==> config.mk <==
export PLATFORM = asap7
export DESIGN_NAME = sll_seq
export DESIGN_NICKNAME = d
export VERILOG_FILES = /design/src/rtl/sll_pkg.sv /design/src/rtl/sll_seq.sv
export SDC_FILE = /design/constraint.sdc
export NUM_CORES = 1
export LEC_CHECK = 0
export ABC_AREA = 1
export BUFFER_PORTS_ARGS = -buffer_cell BUFx2_ASAP7_75t_R
export CAP_MARGIN = 20
export CORE_ASPECT_RATIO = 0.6
export CORE_UTILIZATION = 50
export CORNER = TC
export DETAILED_ROUTE_END_ITERATION = 8
export PLACE_DENSITY = 0.76
export SYNTH_ARGS = -nofsm -noshare
export SYNTH_HDL_FRONTEND = slang
export SYNTH_SLANG_ARGS = --single-unit
==> constraint.sdc <==
# times in ps, capacitances in fF
create_clock -name clk -period 270 [get_ports clk]
set_input_delay 40.5 -clock clk [delete_from_list [all_inputs] [get_ports clk]]
set_output_delay 40.5 -clock clk [all_outputs]
set_load 10 [all_outputs]
==> src/rtl/sll_pkg.sv <==
// Shared types and helpers for the sequential shift-left unit.
package sll_pkg;

    typedef enum logic [1:0] {
        IDLE  = 2'd0,
        SHIFT = 2'd1,
        DONE  = 2'd2
    } sll_state_t;

    // Width of the shift-amount field; kept at least one bit wide.
    function automatic int amt_width(input int width);
        return (width > 1) ? $clog2(width) : 1;
    endfunction

endpackage

==> src/rtl/sll_seq.sv <==
// Sequential logical left shifter: loads an operand and shift amount, then shifts
// one bit per enabled clock, reporting the last bit shifted out of the MSB.
module sll_seq
    import sll_pkg::*;
#(
    parameter int n     = 8,
    parameter int amt_w = amt_width(n)
) (
    input  logic             clk,
    input  logic             rst_n,
    input  logic             en,
    input  logic             start,
    input  logic [n-1:0]     in,
    input  logic [amt_w-1:0] amt,
    output logic             busy,
    output logic             done,
    output logic [n-1:0]     out,
    output logic             carry
);

    sll_state_t       state_q, state_d;
    logic [n-1:0]     out_q, out_d;
    logic             carry_q, carry_d;
    logic [amt_w-1:0] count_q, count_d;

    // NOTE: every register sits in one async-reset process updated with <=, so all
    // flops sample the same pre-edge values regardless of statement order.
    always_ff @(posedge clk or negedge rst_n) begin
        if (!rst_n) begin
            state_q <= IDLE;
            out_q   <= '0;
            carry_q <= 1'b0;
            count_q <= '0;
        end else begin
            state_q <= state_d;
            out_q   <= out_d;
            carry_q <= carry_d;
            count_q <= count_d;
        end
    end

    // NOTE: defaults come first so every path assigns every signal and no latch forms;
    // holding all state when en is low falls out of those defaults.
    always_comb begin
        state_d = state_q;
        if (en) begin
            case (state_q)
                IDLE:    if (start) state_d = (amt != '0) ? SHIFT : DONE;
                SHIFT:   if (count_q == amt_w'(1)) state_d = DONE;
                DONE:    state_d = IDLE;
                default: state_d = IDLE;
            endcase
        end
    end

    always_comb begin
        out_d   = out_q;
        carry_d = carry_q;
        count_d = count_q;
        if (en) begin
            case (state_q)
                IDLE: begin
                    if (start) begin
                        out_d   = in;
                        carry_d = 1'b0;
                        count_d = amt;
                    end
                end
                SHIFT: begin
                    out_d   = {out_q[n-2:0], 1'b0};
                    carry_d = out_q[n-1];
                    count_d = count_q - amt_w'(1);
                end
                default: ;
            endcase
        end
    end

    // Status flags are decoded from registered state only.
    always_comb begin
        busy = (state_q == SHIFT);
        done = (state_q == DONE);
    end

    assign out   = out_q;
    assign carry = carry_q;

endmodule
==> results of run 1 <==
[timing repair]
item                                    4_1_cts  5_1_grt
hold buffers                                  1        0
setup buffers                                 2        0
endpoints found under the setup margin        1        0
hold endpoints to repair                     14        0
[power groups by stage]
| stage | logic [mW] | registers, mW | clock network, mW |
|---|---|---|---|
| 2_1_floorplan | 0.301 | 0.122 | 0 |
| 3_3_place_gp | 0.319 | 0.121 | 0 |
| 3_5_place_dp | 0.323 | 0.122 | 0 |
| 4_1_cts | 0.336 | 0.117 | 0.0311 |
| 5_1_grt | 0.348 | 0.118 | 0.0328 |
| 6_report | 0.334 | 0.116 | 0.0305 |
[per-stage QoR]
step / power, mW / utilization / cell area [sq um] / setup slack [ps] / instances
3_3_place_gp: 0.440 / 0.616 / 17.4 / 38.2 / 179
6_report: 0.481 / 0.635 / 17.9 / 18.0 / 185
2_1_floorplan: 0.423 / - / 15.3 / 48.3 / 126
4_1_cts: 0.484 / 0.635 / 17.9 / 16.9 / 185
5_1_grt: 0.499 / 0.635 / 17.9 / 11.9 / 185
3_5_place_dp: 0.445 / 0.616 / 17.4 / 33.8 / 179
[state kept, by name, summed over array words and instances, names as in the netlist]
name / count
out: 8
carry: 1
count_q: 3
state_q: 2
[worst paths after layout]
| path | start | end | depth (start not counted) |
|---|---|---|---|
| worst max-delay path | state_q[1] | busy | 3 |
| worst min-delay path | rst_n | out[0] | 2 |
| worst max register to register | state_q[0] | out[2] | 5 |
| worst min register to register | carry | carry | 3 |
| max in group asynchronous | rst_n | count_q[1] | 2 |
| min in group clk | en | state_q[1] | 3 |
[logic make-up (layout without fill, tap and decap cells)]
family | count (synthesis) | count (layout)
flip-flops | 14 | 14
buffers and inverters | 19 | 48
AO/OA/AOI/OAI | 22 | 22
other | 1 | 14
AND/OR/NAND/NOR | 57 | 57
[cell type report]
cell class,count,area [sq um],share of cell area
flip-flops and latches,14,5.31,0.296
clock buffers,3,0.219,0.0122
multi-input cells,79,7.83,0.437
inverters,15,0.758,0.0423
tie cells,14,0.612,0.0342
well taps,30,0.875,0.0489
repair buffers,30,2.30,0.129
[worst reg2reg max path: stages, from the launching register on]
cell and delay [ps]:
DFFASRHQNx1 77, BUFx3 31, NAND2x2 13, NAND2x2 58, NAND2x1 26, OAI21x1 12
[metal layers]
metal  global-route usage  vias to the layer above
M7                      0                        -
M6                      0                        0
M5                 0.0213                        0
M4                 0.0349                       19
M3                  0.129                       45
M2                  0.132                      534
M1                      -                      414
[synthesized netlist by cell type]
master	number
AOI21x1	2
BUFx12f	2
OAI21x1	16
BUFx3	1
OR2x2	1
NOR2x2	1
NOR2x1	4
INVx1	13
NAND2x2	3
OA21x2	1
INVx3	1
DFFASRHQNx1	14
AND3x1	1
NAND2x1	36
BUFx6f	1
AND2x2	9
NOR3x1	2
AO21x1	3
TIEHIx1	1
INVx6	1
==> impl_metrics.toml, run 1 <==
[power_and_ir_drop]
swShare = 0.550
intPower_mw = 0.216
power.switching_mw = 0.265
p_clk_frac = 0.063
seqPwrFrac = 0.242
p_leak_nw = 11.6
irDropWorstVdd_mv = 4.24
powerDensity_nw_per_um2 = 26900
pwr-share-comb = 0.695

[worst_hold_path]
holdCritPathClass = "in2async"

[layout]
diodes = 0
layout_common_cells = "NAND2x1 (36), BUFx2 (29), OAI21x1 (16), DFFASRHQNx1 (14), TIEHIx1 (14)"
fill_cells = 169
fin_nets = 172
synthToLayoutAreaGrowth_pct = 21.8
drive_gt1_frac = 0.323
layout_commonest_cell = "NAND2x1"

[clocking]
cts_resized = 0
clk_latency_ps = 42
cts_tree = "done"
path_clk_slew_ps = 24
cts_inserted_buffers = 3
cts_buffer_depth = 2
htreeDepth = 1
clock_sinks = 14
cts_root_buf = "BUFx2"

[critical_path]
cp.required_ps = 230
critPathKind = "reg2out"
cpPeakStageDelay_ps = 74
cp-end-kind = "primary output"
critPathArrivalTime_ps = 212
crit_path_top_delay_cell = "DFFASRHQNx1"
critPathLaunchType = "flop"
cp_cell_sequence = "INVx3, NOR2x2, BUFx2"
r2r_setup_slack_ps = 35
worstPathMaxFanout = 9
crit_buf_inv = 2
crit_family = "flip-flops"

[synth]
synth_seq_area_share = 0.361
synth_cells = 113
yosys.area.top_type = "DFFASRHQNx1"
syn_area_sq_um = 14.7
synth_comb_area_leader = "simple AND/OR/NAND/NOR gates"
ys_ff_latch = 14
synth_xor_xnor_area_share = 0
synth_fa_ha_area_frac = 0
syn_avg_cell_area_sq_um = 0.130
synth_top_area_share = 0.361
ys_types = 20
yosysWarnings = 1
synthTopCellsByArea = "DFFASRHQNx1 (36%), NAND2x1 (21%), OAI21x1 (13%), AND2x2 (5.4%), INVx1 (3.9%)"
synth_compound_area_frac = 0.168
yosys.area_share.simple = 0.365

[floorplanning]
die-width_um = 9.00
fp.dieH_um = 6.20
ios = 26
dieArea_sq_um = 55.8
core_area_sq_um = 28.2
num_rows = 15
start_util = 0.521

[grt]
grt_pass1_wl_um = 437
grt_pass1_vias = 1036
grt_usage = 0.0648
grt_max_degree = 22
grt_overflow = 0

[timing]
hold_slack_ps = 14.5
setup_viol = 0
period_needed_ps = 252
timing.final.crit_share = 0.933
fin_worst_skew_ps = 3.00
tightest_slew_ps = 119
drv_slew = 0
fmax_ghz = 3.97
slew_headroom = 0.627
setup_tns_ps = 0
rsz0062_at_grt = "no"
finalHoldViolCount = 0

[status]
outcome = "complete, no violations"

[detailed_routing]
m4WireLength_um = 21
ant_nets = 0
drt_iter0_markers = 8
drc = 0
wl_m3_um = 124
drt-m2-wl_um = 97
dr.pass1.iters = 2
wl_per_cell_um = 1.39
wl_um = 258
top_layer = "M5"
vias = 1012
vias_per_cell = 5.47

[placed_design]
port_buffers = 25
gp_congestion = 0.518
hpwl_um = 213

[flow_run]
cap_violations = 0
No activity file was read; power rests on OpenSTA's default activity.
==> run 2: changes to the inputs <==
--- a/config.mk
+++ b/config.mk
@@ -9,10 +9,10 @@
 export BUFFER_PORTS_ARGS = -buffer_cell BUFx2_ASAP7_75t_R
 export CAP_MARGIN = 20
 export CORE_ASPECT_RATIO = 0.6
-export CORE_UTILIZATION = 50
+export CORE_UTILIZATION = 54
 export CORNER = TC
 export DETAILED_ROUTE_END_ITERATION = 8
-export PLACE_DENSITY = 0.76
+export PLACE_DENSITY = 0.8
 export SYNTH_ARGS = -nofsm -noshare
 export SYNTH_HDL_FRONTEND = slang
 export SYNTH_SLANG_ARGS = --single-unit
==> impl_metrics.toml, run 2 (synthesis gave the netlist of run 1 again) <==
[clocking]
cts_tree = "done"
clock_sinks = 14
cts_inserted_buffers = 3
cts_buffer_depth = 2
path_clk_slew_ps = 25
cts_resized = 0
cts_root_buf = "BUFx2"
htreeDepth = 1
clk_latency_ps = 42

[timing]
tightest_slew_ps = 124
hold_slack_ps = 13.6
setup_viol = 0
fmax_ghz = 3.97
finalHoldViolCount = 0
period_needed_ps = 252
rsz0062_at_grt = "no"
timing.final.crit_share = 0.934
setup_tns_ps = 0
drv_slew = 0
fin_worst_skew_ps = 2.85
slew_headroom = 0.613

[critical_path]
critPathKind = "reg2out"
r2r-start = "state_q[0]"
worstPathMaxFanout = 7
timing.rr.end = "carry"
reg2reg_depth = 5
critPathLaunchType = "flop"
cp.required_ps = 230
critPathArrivalTime_ps = 212
cp-end-kind = "primary output"
r2r_setup_slack_ps = 32

[layout]
largest_register_ffs = 8
layout_commonest_cell = "NAND2x1"
synthToLayoutAreaGrowth_pct = 21.8
diodes = 0
fin_nets = 172
drive_gt1_frac = 0.323
layout_common_cells = "NAND2x1 (36), BUFx2 (29), OAI21x1 (16), DFFASRHQNx1 (14), TIEHIx1 (14)"
final_cell_count_no_fill = 183

[detailed_routing]
ant_nets = 0
vias = 1047
dr.pass1.iters = 2
vias_per_cell = 5.72
drt_iter0_markers = 14
wl_um = 258
wl_per_cell_um = 1.41
drc = 0

[placed_design]
port_buffers = 25
gp_congestion = 0.480
hpwl_um = 207
dp_cells = 177

[floorplanning]
dieArea_sq_um = 52.8
start_util = 0.581
fp.dieH_um = 6.04
ios = 26
core_area_sq_um = 25.3
die-width_um = 8.73
num_rows = 14

[flow_run]
cap_violations = 0

[grt]
grt_pass1_vias = 1037
grt_pass1_wl_um = 436
grt_overflow = 0
grt_usage = 0.0661
grt_max_degree = 22

[worst_hold_path]
holdCritPathClass = "in2async"

[power_and_ir_drop]
irDropWorstVdd_mv = 4.29
powerDensity_nw_per_um2 = 27100
p_leak_nw = 11.7
totalPowerFinal_mw = 0.484

[status]
outcome = "complete, no violations"
run 2: how the worst max path moves through the flow:
| stage | from | to | slack (ps) | depth (start not counted) |
|---|---|---|---|---|
| after global routing | state_q[0] | done | 11 | 4 |
| final | state_q[0] | done | 18 | 4 |
| after detailed placement | state_q[0] | out[5] | 33 | 4 |
| after CTS | state_q[1] | busy | 19 | 3 |
| after floorplan | state_q[1] | count_q[0] | 48 | 6 |
| after global placement | state_q[0] | out[7] | 39 | 4 |
run 2: per-layer routing:
layer / global-route usage / wire length, um
M2: 0.136 / 99
M3: 0.131 / 119
M4: 0.0317 / 23
M5: 0.0261 / 16
M6: 0 / 0
M7: 0 / 0
run 2: final cells by class:
cell class                      count  area [sq um]
Multi-Input combinational cell     79          7.83
Fill cell                         159          7.41
Sequential cell                    14          5.31
Timing Repair Buffer               30          2.36
Tap cell                           28         0.816
Inverter                           15         0.758
Tie cell                           14         0.612
Clock buffer                        3         0.219
run 2: power breakdown:
part / switching (mW) / total [mW] / internal (mW)
Combinational: 0.226 / 0.338 / 0.112
Sequential: 0.0209 / 0.116 / 0.0954
Clock: 0.0188 / 0.0303 / 0.0115
Total: 0.265 / 0.484 / 0.219
run 2: stage by stage:
step | setup WS, ps | cell area [sq um] | util
after floorplan | 48.3 | 15.3 | -
after global placement | 38.6 | 17.4 | 0.687
after detailed placement | 33.1 | 17.4 | 0.687
after CTS | 18.9 | 17.9 | 0.707
after global routing | 10.9 | 17.9 | 0.707
final | 17.8 | 17.9 | 0.707
run 2: repair_timing:
item                                    4_1_cts  5_1_grt
endpoints found under the hold margin        14        0
endpoints found under the setup margin        1        0
setup buffers                                 2        0
hold buffers                                  1        0
run 2: critical path, stage by stage (launching register included):
cell,delay (ps)
DFFASRHQNx1,79
BUFx6f,29
INVx6,11
NOR2x1,11
BUFx2,36
==> run 3: changes to the inputs <==
--- a/config.mk
+++ b/config.mk
@@ -8,7 +8,6 @@
 export ABC_AREA = 1
 export BUFFER_PORTS_ARGS = -buffer_cell BUFx2_ASAP7_75t_R
 export CAP_MARGIN = 20
-export CORE_ASPECT_RATIO = 0.6
 export CORE_UTILIZATION = 54
 export CORNER = TC
 export DETAILED_ROUTE_END_ITERATION = 8
==> impl_metrics.toml, run 3 (synthesis gave the netlist of run 1 again) <==
[status]
outcome = "complete, no violations"

[timing]
fin_ws_ps = 11.9
setup_viol = 0
drv_slew = 0
setup_tns_ps = 0
hold_slack_ps = 11.2
finalHoldViolCount = 0
timing.final.crit_share = 0.956
period_needed_ps = 258
slew_headroom = 0.614
fin_worst_skew_ps = 3.41
fmax_ghz = 3.87
tightest_slew_ps = 124
rsz0062_at_grt = "no"

[power_and_ir_drop]
powerDensity_nw_per_um2 = 27100
p_leak_nw = 12.2
irDropWorstVdd_mv = 10.6

[floorplanning]
dieArea_sq_um = 52.1
num_rows = 19
die-width_um = 7.22
ios = 26
start_util = 0.553
fp.dieH_um = 7.22
core_area_sq_um = 26.6

[clocking]
cts_tree = "done"
cts_buffer_depth = 2
cts_resized = 0
path_clk_slew_ps = 28
clk_latency_ps = 43
cts_inserted_buffers = 3
htreeDepth = 1
clock_sinks = 14
cts_root_buf = "BUFx2"

[placed_design]
gp_congestion = 0.476
port_buffers = 25
pre_cts_slack_ps = 33.7
dp_cells = 187
hpwl_um = 201

[grt]
grt_max_degree = 22
grt_pass1_vias = 1078
grt_overflow = 0
grt_usage = 0.0698
grt_pass1_wl_um = 457

[critical_path]
worstPathMaxFanout = 10
cp_cell_sequence = "INVx3, NOR2x2, BUFx2"
reg2reg_depth = 6
critPathLaunchType = "flop"
crit_path_top_delay_cell = "DFFASRHQNx1"
cp.required_ps = 230
critPathKind = "reg2out"
cp-end-kind = "primary output"
critPathArrivalTime_ps = 218
cpPeakStageDelay_ps = 77

[layout]
layout_commonest_cell = "NAND2x1"
drive_gt1_frac = 0.340
fill_cells = 158
layout_common_cells = "NAND2x1 (36), BUFx2 (29), OAI21x1 (16), DFFASRHQNx1 (14), TIEHIx1 (14)"
largest_register_ffs = 8
final_cell_count_no_fill = 197
synthToLayoutAreaGrowth_pct = 26.4
fin_nets = 175
diodes = 0

[detailed_routing]
drc = 0
ant_nets = 0
vias = 1041
vias_per_cell = 5.28
dr.pass1.iters = 2
drt_iter0_markers = 13
wl_um = 264
wl_per_cell_um = 1.34

[flow_run]
cap_violations = 0

[worst_hold_path]
holdCritPathClass = "in2async"
run 3: timing repair:
item	4_1_cts	5_1_grt
hold buffers	1	0
setup endpoints to repair	1	1
setup buffers	3	2
hold endpoints to repair	14	0
run 3: through the flow:
| stage | area, sq um | power [mW] | util |
|---|---|---|---|
| after floorplan | 15.3 | 0.423 | - |
| after global placement | 17.6 | 0.439 | 0.662 |
| after detailed placement | 17.6 | 0.444 | 0.662 |
| after CTS | 18.4 | 0.500 | 0.692 |
| after global routing | 18.6 | 0.522 | 0.698 |
| final | 18.6 | 0.504 | 0.698 |
run 3: final timing paths:
path,from,end,slack (ps)
worst max-delay path,state_q[1],busy,12
worst min-delay path,rst_n,out[3],11
worst max register to register,state_q[0],out[4],16
worst min register to register,carry,carry,70
max in group asynchronous,rst_n,state_q[1],238
min in group clk,en,state_q[1],16
run 3: layout make-up:
class	instances	area, sq um	share of cell area
clock buffers	4	0.394	0.0212
well taps	38	1.11	0.0597
inverters	15	0.758	0.0408
repair buffers	33	2.57	0.138
flip-flops and latches	14	5.31	0.286
tie cells	14	0.612	0.0330
multi-input cells	79	7.83	0.422
run 3: power by group:
group          internal [mW]  switching (mW)  leakage (nW)  total, mW
clock network         0.0238          0.0211         0.443     0.0449
logic                  0.116           0.226          9.43      0.342
registers             0.0954          0.0212          2.33      0.117
total                  0.235           0.269          12.2      0.504
run 3: layer usage:
layer | up-vias | wire length (um) | track usage
M1 | 421 | - | -
M2 | 544 | 86 | 0.138
M3 | 56 | 136 | 0.148
M4 | 20 | 22 | 0.0221
M5 | 0 | 18 | 0.0335
M6 | 0 | 0 | 0
M7 | - | 0 | 0
run 3: worst max-delay path: cells and delay by family (launching register included):
kind          cells  cell delay [ps]
flops             1               77
buf+inv           2               68
simple gates      1               28
